File: src/rtl/bus_arbiter_pkg.sv
// Shared definitions for the round-robin system bus arbiter: FSM encodings,
// master-count bound and index width.
package bus_arbiter_pkg;

    typedef enum logic [1:0] {
        IDLE    = 2'd0,
        GRANT   = 2'd1,
        BUSY    = 2'd2,
        RELEASE = 2'd3
    } arb_state_t;

    localparam int MAX_MASTERS  = 8;
    localparam int MASTER_IDX_W = 3;

    function automatic int max_int(input int a, input int b);
        return (a > b) ? a : b;
    endfunction

endpackage

File: src/rtl/bus_arbiter_rr_picker.sv
// Combinational round-robin selector: first set request at pointer, pointer+1, ...
// wrapping modulo NUM_MASTERS.
module bus_arbiter_rr_picker
    import bus_arbiter_pkg::*;
#(
    parameter int NUM_MASTERS = 4
) (
    input  logic [NUM_MASTERS-1:0]  requests,
    input  logic [MASTER_IDX_W-1:0] pointer,
    output logic                    valid,
    output logic [MASTER_IDX_W-1:0] index
);

    // Scan from the farthest offset down so the nearest request overrides.
    always_comb begin
        valid = |requests;
        index = pointer;
        for (int off = NUM_MASTERS - 1; off >= 0; off--) begin
            index = requests[(int'(pointer) + off) % NUM_MASTERS]
                  ? MASTER_IDX_W'((int'(pointer) + off) % NUM_MASTERS)
                  : index;
        end
    end

endmodule

File: src/rtl/bus_arbiter.sv
// Round-robin system bus arbiter: grant held from grant through end of
// transaction, with begin and transfer watchdogs.
module bus_arbiter
    import bus_arbiter_pkg::*;
#(
    parameter int NUM_MASTERS   = 4,
    parameter int BEGIN_TIMEOUT = 16,
    parameter int XFER_TIMEOUT  = 1024
) (
    input  logic                    clock,
    input  logic                    n_reset,
    input  logic [NUM_MASTERS-1:0]  requestTransaction,
    output logic [NUM_MASTERS-1:0]  transactionGranted,
    input  logic                    begin_transactionIN,
    input  logic                    end_transactionIN,
    input  logic                    bus_errorIN,
    output logic                    end_transactionOUT,
    output logic                    bus_owned,
    output logic [MASTER_IDX_W-1:0] active_master,
    output logic                    begin_timeout,
    output logic                    xfer_timeout,
    output logic                    error_seen
);

    localparam int CNT_MAX = max_int(BEGIN_TIMEOUT, XFER_TIMEOUT);
    localparam int CNT_W   = (CNT_MAX > 1) ? $clog2(CNT_MAX) : 1;
    localparam logic [NUM_MASTERS-1:0] LSB_ONLY = {{(NUM_MASTERS-1){1'b0}}, 1'b1};

    arb_state_t              state_r, state_next;
    logic [CNT_W-1:0]        counter_r, counter_next;
    logic [MASTER_IDX_W-1:0] rr_pointer_r, rr_pointer_next;
    logic [MASTER_IDX_W-1:0] active_r, active_next;
    logic [NUM_MASTERS-1:0]  grant_r, grant_next;
    logic                    owned_r, owned_next;
    logic                    end_out_r, end_out_next;
    logic                    begin_to_r, begin_to_next;
    logic                    xfer_to_r, xfer_to_next;
    logic                    error_r, error_next;
    logic                    pick_valid;
    logic [MASTER_IDX_W-1:0] pick_index;

    bus_arbiter_rr_picker #(
        .NUM_MASTERS (NUM_MASTERS)
    ) u_picker (
        .requests (requestTransaction),
        .pointer  (rr_pointer_r),
        .valid    (pick_valid),
        .index    (pick_index)
    );

    // Next-state, counter and next-output computation.
    always_comb begin
        state_next      = state_r;
        counter_next    = counter_r;
        rr_pointer_next = rr_pointer_r;
        active_next     = active_r;
        grant_next      = grant_r;
        end_out_next    = 1'b0;
        begin_to_next   = 1'b0;
        xfer_to_next    = 1'b0;
        error_next      = error_r;
        case (state_r)
            IDLE: begin
                if (pick_valid) begin
                    state_next   = GRANT;
                    counter_next = '0;
                    grant_next   = LSB_ONLY << pick_index;
                    active_next  = pick_index;
                end else begin
                    grant_next   = '0;
                end
            end
            GRANT: begin
                if (begin_transactionIN) begin
                    state_next   = BUSY;
                    counter_next = '0;
                end else if (counter_r == CNT_W'(BEGIN_TIMEOUT - 1)) begin
                    state_next    = RELEASE;
                    counter_next  = '0;
                    grant_next    = '0;
                    begin_to_next = 1'b1;
                end else begin
                    counter_next  = counter_r + CNT_W'(1);
                end
            end
            BUSY: begin
                // An error is only recorded; ownership still ends on end or timeout.
                error_next = error_r | bus_errorIN;
                if (end_transactionIN) begin
                    state_next   = RELEASE;
                    counter_next = '0;
                    grant_next   = '0;
                end else if (counter_r == CNT_W'(XFER_TIMEOUT - 1)) begin
                    state_next   = RELEASE;
                    counter_next = '0;
                    grant_next   = '0;
                    end_out_next = 1'b1;
                    xfer_to_next = 1'b1;
                end else begin
                    counter_next = counter_r + CNT_W'(1);
                end
            end
            RELEASE: begin
                state_next      = IDLE;
                counter_next    = '0;
                grant_next      = '0;
                rr_pointer_next = (active_r == MASTER_IDX_W'(NUM_MASTERS - 1))
                                ? '0 : active_r + MASTER_IDX_W'(1);
            end
            default: begin
                state_next   = IDLE;
                counter_next = '0;
                grant_next   = '0;
            end
        endcase
        owned_next = (state_next == GRANT) || (state_next == BUSY);
    end

    // State and registered outputs, synchronous active-low reset.
    always_ff @(posedge clock) begin
        if (!n_reset) begin
            state_r      <= IDLE;
            counter_r    <= '0;
            rr_pointer_r <= '0;
            active_r     <= '0;
            grant_r      <= '0;
            owned_r      <= 1'b0;
            end_out_r    <= 1'b0;
            begin_to_r   <= 1'b0;
            xfer_to_r    <= 1'b0;
            error_r      <= 1'b0;
        end else begin
            state_r      <= state_next;
            counter_r    <= counter_next;
            rr_pointer_r <= rr_pointer_next;
            active_r     <= active_next;
            grant_r      <= grant_next;
            owned_r      <= owned_next;
            end_out_r    <= end_out_next;
            begin_to_r   <= begin_to_next;
            xfer_to_r    <= xfer_to_next;
            error_r      <= error_next;
        end
    end

    assign transactionGranted = grant_r;
    assign bus_owned          = owned_r;
    assign active_master      = active_r;
    assign end_transactionOUT = end_out_r;
    assign begin_timeout      = begin_to_r;
    assign xfer_timeout       = xfer_to_r;
    assign error_seen         = error_r;

endmodule

File: config.mk
export PLATFORM = ihp-sg13g2
export DESIGN_NAME = bus_arbiter
export DESIGN_NICKNAME = d
export VERILOG_FILES = /design/src/rtl/bus_arbiter_pkg.sv /design/src/rtl/bus_arbiter_rr_picker.sv /design/src/rtl/bus_arbiter.sv
export SDC_FILE = /design/constraint.sdc
export NUM_CORES = 1
export LEC_CHECK = 0
export BUFFER_PORTS_ARGS = -buffer_cell sg13g2_buf_2
export CAP_MARGIN = 20
export CORE_ASPECT_RATIO = 0.75
export CORE_MARGIN = 17
export CORE_UTILIZATION = 25
export DETAILED_ROUTE_END_ITERATION = 7
export PLACE_DENSITY = 0.46
export SETUP_SLACK_MARGIN = 0.1
export SLEW_MARGIN = 20
export SYNTH_ARGS = -nofsm -noshare
export SYNTH_HDL_FRONTEND = slang
export SYNTH_SLANG_ARGS = --single-unit
File: constraint.sdc
create_clock -name clock -period 1.15 [get_ports clock]
set_input_delay 0.0575 -clock clock [delete_from_list [all_inputs] [get_ports clock]]
set_output_delay 0.0575 -clock clock [all_outputs]
set_load 0.05 [all_outputs]
# Yosys cells after proc, flatten, opt, wreduce, memory -nomap -nowiden

Index checks and enable logic that the tools add are counted.

Add/sub/neg operators: 5
Order comparisons: 4
Eq/ne operators: 12
Shift operators: 1
Mux-type cells: 36
Bitwise operators: 7
Reductions and logical operators: 10

Operators by type and width:

| cell                  | count |
|---|---|
| $mux 10               | 5 |
| $pmux 10 s4           | 1 |
| $mux 4                | 5 |
| $pmux 4 s4            | 1 |
| $mux 3                | 5 |
| $lt 3x4->1 const B    | 3 |
| $add 10x1->10 const B | 1 |
| $eq 10x10->1 const B  | 1 |
| $eq 10x4->1 const B   | 1 |
| $mux 2                | 5 |
| $mux 1                | 9 |
| $bmux 1 s2            | 4 |
| $pmux 2 s4            | 1 |
| $eq 2x2->1 const B    | 3 |
| $ne 2x2->1 const B    | 3 |
| $reduce_or 2->1       | 3 |
| $reduce_or 3->1       | 2 |
| $add 2x2->2 const B   | 2 |
| $eq 2x1->1 const B    | 2 |
| $reduce_or 4->1       | 1 |
| $shl 1x3->4 const A   | 1 |
| $add 3x1->3 const B   | 1 |
| $and 1x1->1 const A   | 3 |
| $eq 3x2->1 const B    | 1 |
| 9 further kinds       | 11 |

Flip-flop bits (word level): 26
Input port bits: 9
Output and inout bits: 12

# Longest topological paths before layout

Gate-level depths: netlist of the first run.

Depth after elaboration: 13
Depth in mapped cells: 6
Mapped depth without buffers: 5

# Hierarchy

Synthesis of the first run repeated with hierarchy kept, for this count alone.

Cell total of the unflattened synthesis: 172
Area total of the unflattened synthesis: 2614.3 µm²

By module, submodules not included:

| module                | instances | cells an instance | area an instance (µm²) |
|---|---|---|---|
| bus_arbiter           | 1         | 153               | 2431.1 |
| bus_arbiter_rr_picker | 1         | 19                | 183.2 |

# Least setup slack after synthesis of the first run

OpenSTA, ideal clock, no wires.

Kind: register -> register
From: register counter_r[2]
To: register grant_r[3] (netlist: transactionGranted[3])
Setup time: 0.123 ns
Arrival: 0.875 ns
Data required time: 1.027 ns
Setup slack: 0.152 ns
Stages on the path, launching flop included: 7
Path buffers: 1
Cell sequence: dfrbpq_1 -> and4_1 -> buf_2 -> nand4_1 -> a22oi_1 -> nand2b_1 -> a21oi_1

Longest elaborated chain between the ends: 3
Elaborated cells between the ends (all ways): 5

Ends and longest elaborated chain:

| element                                                   | line                                 | source |
|---|---|---|
| from (decl)                                               | bus_arbiter.sv:30                    | `logic [CNT_W-1:0] counter_r, counter_next;` |
| from (signal assigned)                                    | bus_arbiter.sv:134                   | `counter_r <= counter_next;` |
| $eq 10x10->1 or $eq 10x4->1 (tied branches)               | bus_arbiter.sv:93, bus_arbiter.sv:77 |  |
| $ne 3x3->1 (no source line) or $ne 2x2->1 (tied branches) | -                                    |  |
| $reduce_and 3->1 (no source line) (*)                     | -                                    |  |
| to (signal assigned)                                      | bus_arbiter.sv:137                   | `grant_r <= grant_next;` |
| to (decl)                                                 | bus_arbiter.sv:33                    | `logic [NUM_MASTERS-1:0] grant_r, grant_next;` |

Mark *: on every way between the ends. The rest lies on a longest branch, timed or not.
A chain may end at the register's enable or synchronous reset.

# Worst setup path in the final report of the first run

From: register counter_r[1]
To: register grant_r[3] (netlist: transactionGranted[3])

The elaborated chain is that of the path after synthesis.

==> implementation parameters, run 1 <==
Parameter                              Value

Power and ir drop
  Leakage power of the design    403 nW
  Relative contribution of sequential cells to total power    0.670
  VDD IR-drop max    roughly 4.7 mV
  Share of total power in the clock network    0.199
  Net switching power    around 0.36 mW
  Switching share of power    0.195
  Internal power    about 1.5 mW
  Portion of total power attributed to combinational logic    0.131
  Power density normalized to cell area    roughly 560 nW/um^2

Setup path
  Maximum fanout count along the critical path    5
  Worst path cell trace    nand4_1, or3_1, a22oi_1, nand2b_1, a21oi_2
  Endpoint arrival time on the critical path    between 1 and 1.5 ns
  Highest cell delay on the worst timing path    approximately 0.21 ns
  Sort of element at the end of the critical path    flop
  Startpoint type of the worst setup path    flop
  Setup Crit Path Kind    flop to flop
  Required time at the worst-slack endpoint    1.22 ns
  Crit path max-delay cell type    sg13g2_dfrbpq_2

Die
  Die outline height    approximately 120 um
  DIE WIDTH    150 um
  I/O pin count    21
  Num rows    22
  Tap cell instance count    0
  Initial Util    0.262
  Std-Cell Core Area    between 9000 and 10,000 um^2
  Overall die area    around 18,000 um^2

Route
  Total wire length after detailed routing    roughly 5000 um
  Routed length per placed instance    around 20 um
  Final routed DRC violation total    0
  First-pass iteration count of the detailed router    4
  Via Count    roughly 1,300
  Detailed Route Iter0 Violations    a little over 50
  Antenna-violating nets left    0
  Drt via density    roughly 5.3

Finish
  Final std cell area, no fill    roughly 3300 um^2
  Share of cells above drive strength 1    0.208
  Antenna diode count    0
  Core occupancy in the finished layout    0.341
  Post-Layout Cell Count    250
  Number of nets in the layout    approximately 260
  Area grow syn2layout    30.3%

Synth
  Simple-Gate Fraction of Synth Area    0.266
  Largest family of logic cells by synthesized area    simple AND/OR/NAND/NOR gates
  Fraction of synthesized area in multiplexers    0
  Cell types with the largest area share after synthesis    sg13g2_dfrbpq_1, sg13g2_a21oi_1, sg13g2_nor2_1, sg13g2_o21ai_1, sg13g2_nand2_1
  Cell area after synthesis    2510 um^2
  Ys flop type    sg13g2_dfrbpq_1
  Number of storage elements in the synthesis netlist    25
  Xor/xnor cell area share of the yosys netlist    0.0116
  Synth warn    1
  Cell type contributing the most total cell area after synthesis    sg13g2_dfrbpq_1
  Synth top area share    0.489
  Mean instance size in the synthesized netlist    roughly 15 um^2
  Netlist cell types    26
  Post-Synthesis Cells    approximately 170
  Sequential fraction of the synthesis area    0.489
  Compound-gate portion of the synthesized area    0.185

Place
  Placed instance area    2950 um^2
  Number of placed instances with taps included    223
  Placed wire-length estimate after detailed placement    3750 um
  Input/output buffers    20
  GPL Wtd Cong    0.436

Timing
  Fmax    between 900 and 1000 MHz
  Endpoints failing hold    0
  Pins over their fanout limit    0
  Time the worst path needs with I/O delays and setup    ~1.1 ns
  Summed negative setup slack over all endpoints    0 ns
  Transition time of the tightest slew-check pin    ~0.28 ns
  Relative slew margins    0.887
  Final period utilization    0.924
  Max-slew violation total from the final report    0
  Number of failing setup endpoints in the final timing report    0
  Worst-case hold slack    between 0.04 and 0.05 ns
  Unrepaired setup endpoints after global routing    true
  Worst-case clock skew    0.00352 ns

Hold path
  Worst min path class    primary input to flop

Global route
  Vias in the first global route    approximately 1,400
  GRT Overall Usage    0.0386
  Antenna violations before repair    0
  Global route total overflow    0
  Global-route wire length before repair    7760 um
  Largest net degree at the start of global routing    9

CTS
  Clock insertion delay at the later pin of the skew report    approximately 0.19 ns
  Clock tree sinks    25
  Root buffer cell    sg13g2_buf_4
  Clock buffer count from CTS    5
  Clock Pin Slew Worst Setup and Hold Paths    approximately 0.050 ns
  TritonCTS clock tree    done
  CTS max path bufs    2
  Post-CTS Hold Fix Bufs    0
  H-tree depth    2

Status
  Result of the run    finished clean

Job
  Max Cap Violations    0
[cell type report]
| class | instances | area, um^2 |
|---|---|---|
| sequential | 25 | 1240 |
| multi-input combinational | 124 | 1210 |
| tie | 25 | 181 |
| clock buffer | 5 | 72.6 |
| inverter | 11 | 59.9 |
| timing repair buffer | 57 | 483 |
| fill | 654 | 6320 |
| clock inverter | 3 | 16.3 |
[synth_stat cells, types with 2 or more instances]
master / number
sg13g2_xnor2_1: 2
sg13g2_nand2b_1: 8
sg13g2_o21ai_1: 14
sg13g2_or2_1: 2
sg13g2_and4_1: 4
sg13g2_a22oi_1: 6
sg13g2_nand4_1: 4
sg13g2_nor2b_1: 4
sg13g2_dfrbpq_1: 25
sg13g2_buf_4: 2
sg13g2_a221oi_1: 3
sg13g2_a21oi_1: 21
sg13g2_nand3_1: 2
sg13g2_buf_1: 2
sg13g2_nor4_1: 4
sg13g2_and2_1: 4
sg13g2_nand2_1: 13
sg13g2_nor2_1: 25
sg13g2_inv_1: 11
sg13g2_nand3b_1: 2
sg13g2_a21o_1: 3
[power by group through the flow]
stage | Combinational, mW | Clock, mW | Sequential (mW)
after floorplan | 0.112 | 0 | 1.27
after global placement | 0.220 | 0 | 1.24
after detailed placement | 0.217 | 0 | 1.24
after CTS | 0.225 | 0.386 | 1.23
after global routing | 0.267 | 0.419 | 1.23
final | 0.240 | 0.364 | 1.23
[per-stage QoR]
step | power (mW) | worst slack [ns]
floorplan | 1.38 | 0.152
global placement | 1.46 | 0.0154
detailed placement | 1.46 | 0.0245
CTS | 1.84 | 0.0991
global route | 1.92 | 0.0154
finish | 1.83 | 0.0871
[cell usage in the layout, fill, tap and decap left out]
cell type and instances:
sg13g2_and2_1 4, sg13g2_nand3_1 2, sg13g2_o21ai_1 14, sg13g2_nand2b_2 1
sg13g2_nor2_2 2, sg13g2_nor4_2 1, sg13g2_buf_2 25, sg13g2_or2_1 2
sg13g2_nor2b_1 2, sg13g2_a21oi_2 3, sg13g2_buf_4 6, sg13g2_buf_1 30
sg13g2_or3_1 1, sg13g2_buf_8 1, sg13g2_a221oi_1 3, sg13g2_nand4_1 4
sg13g2_dfrbpq_1 16, sg13g2_and3_1 1, sg13g2_tiehi 25, sg13g2_a21oi_1 18
sg13g2_a22oi_1 6, sg13g2_inv_1 14, sg13g2_a21o_1 3, sg13g2_nand2_1 11
sg13g2_nand3b_1 2, sg13g2_and4_1 4, sg13g2_nor2_1 23, sg13g2_dfrbpq_2 9
sg13g2_nor4_1 3, sg13g2_nand2_2 2, sg13g2_nor2b_2 2, sg13g2_nand2b_1 8
sg13g2_xnor2_1 2
[metal layers]
metal | part of all wire | GRT usage | vias up | wire (um)
Metal1 | - | - | 739 | -
Metal2 | 0.48 | 0.0821 | 560 | 2400
Metal3 | 0.49 | 0.0724 | 17 | 2470
Metal4 | 0.023 | 0.000775 | 2 | 116
Metal5 | 0.0050 | 0 | - | 25
[flip-flops by register name (all words and copies together), names as in the netlist]
register / flops
active_master: 3
error_seen: 1
bus_owned: 1
transactionGranted: 4
state_r: 2
begin_timeout: 1
counter_r: 10
rr_pointer_r: 2
xfer_timeout: 1
[worst max-delay path: cells and delay by family (launching register included)]
family	cells	cell delay, ns
simple gates	3	0.50
flops	1	0.21
compound gates	2	0.23
[worst paths after layout]
path	end	start	slack, ns	depth (start not counted)
hold reg to reg	active_master[2]	active_master[2]	0.28	1
setup reg to reg	transactionGranted[3]	counter_r[1]	0.09	5
hold / removal	error_seen	bus_errorIN	0.04	3
setup / recovery	transactionGranted[3]	counter_r[1]	0.09	5
[logic make-up (layout without fill, tap and decap cells)]
kind of cell	Yosys count	after routing
AO/OA/AOI/OAI	47	47
XOR/XNOR	2	2
buffers and inverters	16	76
flip-flops	25	25
other	1	25
AND/OR/NAND/NOR	75	75
[timing repair]
action / CTS / global route
endpoints found under the hold margin: 0 / 0
endpoints found under the setup margin: 11 / 18
resized for setup: 11 / 13
pin swaps: 7 / 12
setup buffers: 7 / 12
No activity file was read; power rests on OpenSTA's default activity.
==> run 2, diff against run 1 <==
- CORE_MARGIN: 17 -> not set
- CTS_BUF_LIST: not set -> sg13g2_buf_8
- clock period: 1.15 -> 1.1 ns (I/O delays scaled with it)
==> implementation parameters, run 2 (same netlist as run 1, synthesis figures left out) <==
Parameter                              Value

Setup path
  Startpoint type of the worst setup path    flop
  Sort of element at the end of the critical path    flop
  Setup Crit Path Kind    flop to flop
  Maximum fanout count along the critical path    5 (unchanged)
  Required time at the worst-slack endpoint    1.12 ns (-0.10 ns)
  Endpoint arrival time on the critical path    1.09 ns (-0.05 ns)

Finish
  Number of nets in the layout    260 (+0.78%)
  Largest register FFs    10 (unchanged)
  Antenna diode count    0 (unchanged)
  Most frequent cells in the layout    sg13g2_buf_2, sg13g2_buf_1, sg13g2_tiehi, sg13g2_nor2_1
  Post-Layout Cell Count    252 (+0.80%)
  Number of fill cells in the layout    653 (-0.15%)
  Area grow syn2layout    33.1%
  Most frequent standard cell in the layout excluding fill and tap cells    sg13g2_buf_2
  Final std cell area, no fill    3330 um^2 (+2.2%)
  Share of cells above drive strength 1    0.222 (+0.0142)
  Largest register by flop count    counter_r

Route
  Antenna-violating nets left    0 (unchanged)
  Total Metal4 wirelength after detailed routing    14 um (-88%)
  Post-route Metal2 wirelength    2600 um (+8.6%)
  Detailed Route Iter0 Violations    25 (-51%)
  First-pass iteration count of the detailed router    4 (unchanged)
  Total wire length after detailed routing    5070 um (+1.3%)
  Drt via density    5.41 (+2.7%)
  Metal3 routed WL    2450 um (-0.49%)
  Via Count    1,364 (+3.5%)
  Routed length per placed instance    20.1 um (+0.50%)
  Final routed DRC violation total    0 (unchanged)

Global route
  GRT Overall Usage    0.0374 (-0.00118)
  Antenna violations before repair    0 (unchanged)
  Global route total overflow    0 (unchanged)
  Global-route wire length before repair    7620 um (-1.8%)
  Vias in the first global route    1,370 (+0.81%)
  Largest net degree at the start of global routing    9 (unchanged)

Place
  Placed instance area    3000 um^2 (+1.7%)
  Number of placed instances with taps included    231 (+3.6%)
  Placed wire-length estimate after detailed placement    3730 um (-0.49%)
  Input/output buffers    20 (unchanged)
  GPL Wtd Cong    0.436 (unchanged)

Timing
  Number of failing setup endpoints in the final timing report    0 (unchanged)
  Time the worst path needs with I/O delays and setup    1.07 ns (+0.0120 ns)
  Transition time of the tightest slew-check pin    0.232 ns (-0.0520 ns)
  Worst-case clock skew    0.00222 ns (-0.00130 ns)
  Final period utilization    0.977 (+0.0529)
  Relative slew margins    0.907 (+0.0208)
  Fmax    930 MHz (-1.1%)
  Endpoints failing hold    0 (unchanged)
  Pins over their fanout limit    0 (unchanged)
  Unrepaired setup endpoints after global routing    true
  Max-slew violation total from the final report    0 (unchanged)

Power and ir drop
  VDD IR-drop max    9.03 mV (+91%)
  Power density normalized to cell area    636 nW/um^2 (+13%)
  Leakage power of the design    399 nW (-0.92%)

Die
  Die outline height    122 um (+0.83%)
  Num rows    22 (unchanged)
  Tap cell instance count    0 (unchanged)
  DIE WIDTH    151 um (+0.67%)
  Initial Util    0.262 (unchanged)
  I/O pin count    21 (unchanged)
  Std-Cell Core Area    9580 um^2 (unchanged)
  Overall die area    18,300 um^2 (+1.5%)

CTS
  Root buffer cell    sg13g2_buf_8
  Clock Pin Slew Worst Setup and Hold Paths    0.03 ns (-0.02 ns)
  Clock tree sinks    25 (unchanged)
  Clock buffer count from CTS    5 (unchanged)
  Post-CTS Hold Fix Bufs    0 (unchanged)
  Clock insertion delay at the later pin of the skew report    0.14 ns (-0.05 ns)
  CTS max path bufs    2 (unchanged)
  TritonCTS clock tree    done
  H-tree depth    2 (unchanged)

Status
  Result of the run    finished clean

Job
  Max Cap Violations    0 (unchanged)

Hold path
  Worst min path class    primary input to flop
[run 2: cell types whose count changed in the layout (fill, tap and decap cells not counted), moves of 2 or more]
cell	before	now
sg13g2_buf_1	30	28
sg13g2_buf_2	25	30
sg13g2_buf_4	6	0
sg13g2_buf_8	1	6
sg13g2_dfrbpq_1	16	18
sg13g2_dfrbpq_2	9	7
[run 2: worst max-delay path, cell delays in order, from the launching register on]
cell	delay [ns]
sg13g2_dfrbpq_2	0.19
sg13g2_buf_1	0.08
sg13g2_nand4_1	0.14
sg13g2_or3_1	0.20
sg13g2_a22oi_1	0.10
sg13g2_buf_2	0.12
sg13g2_nand2b_1	0.08
sg13g2_a21oi_1	0.05
[run 2: per-layer routing]
metal	vias to the layer above	track usage	share of wire
Metal1	749	-	-
Metal4	0	0	0.0028
Metal5	-	0	0
Metal2	611	0.0794	0.51
Metal3	4	0.0708	0.48
[run 2: power breakdown]
part	internal, mW	switching (mW)
logic	0.0985	0.156
registers	1.28	0.0140
clock network	0.344	0.234
total	1.72	0.404
[run 2: timing repair]
| item | 4_1_cts | 5_1_grt |
|---|---|---|
| endpoints found under the setup margin | 15 | 21 |
| resized for setup | 5 | 23 |
| pin swaps | 5 | 16 |
| setup buffers | 4 | 9 |
| endpoints found under the hold margin | 0 | 0 |
[run 2: path summary, 6_finish.rpt]
path / start / to / slack, ns / cells after the start
max: counter_r[5] / transactionGranted[3] / 0.03 / 7
min: bus_errorIN / error_seen / 0.09 / 3
max reg2reg: counter_r[5] / transactionGranted[3] / 0.03 / 7
min reg2reg: active_master[2] / active_master[2] / 0.27 / 1
[run 2: cell type report]
cell class	instances	area [um^2]	share of cell area
sequential	25	1240	0.371
multi-input combinational	124	1220	0.367
timing repair buffer	59	499	0.150
tie	25	181	0.0544
clock buffer	5	118	0.0354
inverter	11	59.9	0.0180
clock inverter	3	16.3	0.00490
[run 2: per-stage QoR]
step / setup TNS [ns] / setup WS, ns / hold slack [ns] / util / power (mW)
3_3_place_gp: -0.0574 / -0.0237 / 0.242 / 0.313 / 1.53
6_report: 0 / 0.0251 / 0.0945 / 0.348 / 2.12
4_1_cts: 0 / 0.00984 / 0.0837 / 0.332 / 2.12
5_1_grt: -0.352 / -0.0667 / 0.0995 / 0.348 / 2.20
3_5_place_dp: -0.0550 / -0.0195 / 0.243 / 0.313 / 1.53
2_1_floorplan: 0 / 0.102 / 0.149 / - / 1.45
==> run 3, diff against run 2 <==
- PLACE_DENSITY: 0.46 -> not set
==> implementation parameters, run 3 (same netlist as run 1, synthesis figures left out) <==
Parameter                              Value

CTS
  Clock insertion delay at the later pin of the skew report    0.14 ns (about the same)
  TritonCTS clock tree    done
  Clock tree sinks    25 (unchanged)
  Clock buffer count from CTS    5 (unchanged)
  Root buffer cell    sg13g2_buf_8
  H-tree depth    2 (unchanged)
  Post-CTS Hold Fix Bufs    0 (unchanged)
  CTS max path bufs    2 (unchanged)
  Clock Pin Slew Worst Setup and Hold Paths    0.03 ns (about the same)

Route
  Final routed DRC violation total    0 (unchanged)
  Antenna-violating nets left    0 (unchanged)
  First-pass iteration count of the detailed router    4 (unchanged)
  Routed length per placed instance    20.5 um (+2.1%)
  Detailed Route Iter0 Violations    46 (+84%)
  Drt via density    5.39 (-0.40%)
  Total Metal4 wirelength after detailed routing    102 um (+630%)
  Post-route Metal2 wirelength    2730 um (+4.8%)
  Total wire length after detailed routing    5090 um (+0.47%)
  Metal3 routed WL    2260 um (-7.8%)
  Via Count    1,337 (-2.0%)

Power and ir drop
  Share of total power in the clock network    0.271 (about the same)
  Power density normalized to cell area    642 nW/um^2 (+0.93%)
  Switching share of power    0.188 (-0.00245)
  Internal power    1.71 mW (-0.31%)
  Net switching power    0.396 mW (-1.9%)
  VDD IR-drop max    7.91 mV (-12%)
  Leakage power of the design    403 nW (+1.0%)
  Relative contribution of sequential cells to total power    0.612 (+0.005)
  Portion of total power attributed to combinational logic    0.117 (-0.003)
  Pwr Total    2.11 mW (-0.61%)

Timing
  Pins over their fanout limit    0 (unchanged)
  Endpoints failing hold    0 (unchanged)
  Max-slew violation total from the final report    0 (unchanged)
  Fmax    1010 MHz (+8.4%)
  Worst-case hold slack    0.0913 ns (-0.00319 ns)
  Number of failing setup endpoints in the final timing report    0 (unchanged)
  Unrepaired setup endpoints after global routing    true
  Worst-case clock skew    0.00194 ns (-0.000274 ns)
  Transition time of the tightest slew-check pin    0.200 ns (-0.0316 ns)
  Final period utilization    0.901 (-0.0759)
  Time the worst path needs with I/O delays and setup    0.991 ns (-0.0835 ns)
  Summed negative setup slack over all endpoints    0 ns (unchanged)
  Relative slew margins    0.920 (+0.0126)

Hold path
  Worst min path class    primary input to flop

Die
  Std-Cell Core Area    9580 um^2 (unchanged)
  Tap cell instance count    0 (unchanged)
  I/O pin count    21 (unchanged)
  DIE WIDTH    151 um (unchanged)
  Initial Util    0.262 (unchanged)
  Die outline height    122 um (unchanged)
  Num rows    22 (unchanged)
  Overall die area    18,300 um^2 (unchanged)

Setup path
  Highest cell delay on the worst timing path    0.19 ns (about the same)
  Startpoint type of the worst setup path    flop
  Buf+Inv Stages, Crit Path    1 (-1)
  Maximum fanout count along the critical path    4 (-1)
  Sort of element at the end of the critical path    flop
  Largest delay contributor family on the critical path    simple AND/OR/NAND/NOR gates
  Worst path cell trace    nor4_2, buf_1, and2_1, and2_1, o21ai_1, a21oi_1
  Crit path max-delay cell type    sg13g2_dfrbpq_2
  Required time at the worst-slack endpoint    1.11 ns (about the same)
  Endpoint arrival time on the critical path    1.00 ns (-0.09 ns)
  Crit-path most repeated cell    sg13g2_and2_1
  Setup Crit Path Kind    flop to flop

Job
  Max Cap Violations    0 (unchanged)

Global route
  Largest net degree at the start of global routing    9 (unchanged)
  Antenna violations before repair    0 (unchanged)
  Global route total overflow    0 (unchanged)
  GRT Overall Usage    0.0366 (-0.000779)
  Global-route wire length before repair    7650 um (+0.38%)
  Vias in the first global route    1,345 (-1.8%)

Finish
  Largest register by flop count    counter_r
  Share of cells above drive strength 1    0.218 (-0.00448)
  Number of fill cells in the layout    644 (-1.4%)
  Largest register FFs    10 (unchanged)
  Area grow syn2layout    31.1%
  Final std cell area, no fill    3280 um^2 (-1.5%)
  Most frequent cells in the layout    sg13g2_buf_1, sg13g2_buf_2, sg13g2_tiehi, sg13g2_nor2_1, sg13g2_a21oi_1
  Number of nets in the layout    256 (-1.5%)
  Most frequent standard cell in the layout excluding fill and tap cells    sg13g2_buf_1
  Antenna diode count    0 (unchanged)
  Core occupancy in the finished layout    0.343 (-0.00530)

Status
  Result of the run    finished clean

Place
  Input/output buffers    20 (unchanged)
  GPL Wtd Cong    0.452 (+3.8%)
  Placed instance area    2950 um^2 (-1.7%)
  Placed wire-length estimate after detailed placement    3820 um (+2.4%)
run 3: final timing paths:
path / start / endpoint / slack, ns / depth (start not counted)
worst min-delay path: bus_errorIN / error_seen / 0.09 / 3
worst max-delay path: counter_r[5] / state_r[1] / 0.11 / 6
worst min register to register: active_master[2] / active_master[2] / 0.27 / 1
worst max register to register: counter_r[5] / state_r[1] / 0.11 / 6
run 3: power by group through the flow:
stage,registers (mW),clock network [mW],logic (mW)
2_1_floorplan,1.33,0,0.117
3_3_place_gp,1.30,0,0.220
3_5_place_dp,1.30,0,0.223
4_1_cts,1.29,0.588,0.233
5_1_grt,1.29,0.628,0.275
6_report,1.29,0.571,0.248
run 3: per-layer routing:
metal | GRT usage | up-vias | part of all wire
Metal4 | 0 | 0 | 0.020
Metal5 | 0 | - | 0
Metal2 | 0.0859 | 578 | 0.54
Metal1 | - | 738 | -
Metal3 | 0.0632 | 21 | 0.44
run 3: timing repair:
action                                  4_1_cts  5_1_grt
endpoints found under the setup margin       15       18
gates resized for setup                      10       16
setup buffers                                 8        8
gates cloned                                  0        0
pin swaps                                    11       22
run 3: worst reg2reg max path, stage by stage (launching register included):
cell	delay, ns
sg13g2_dfrbpq_2	0.19
sg13g2_nor4_2	0.18
sg13g2_buf_1	0.11
sg13g2_and2_1	0.11
sg13g2_and2_1	0.12
sg13g2_o21ai_1	0.07
sg13g2_a21oi_1	0.08
run 3: metrics by stage:
| step | worst slack [ns] | cells |
|---|---|---|
| after floorplan | 0.102 | 190 |
| after global placement | 0.0762 | 224 |
| after detailed placement | 0.0233 | 224 |
| after CTS | 0.0972 | 240 |
| after global routing | 0.0217 | 248 |
| final | 0.109 | 248 |
run 3: cell type report:
type	count	area (um^2)	share of cell area
sequential	25	1240	0.378
multi-input combinational	124	1220	0.371
timing repair buffer	55	448	0.136
tie	25	181	0.0552
clock buffer	5	118	0.0359
inverter	11	59.9	0.0182
clock inverter	3	16.3	0.00497
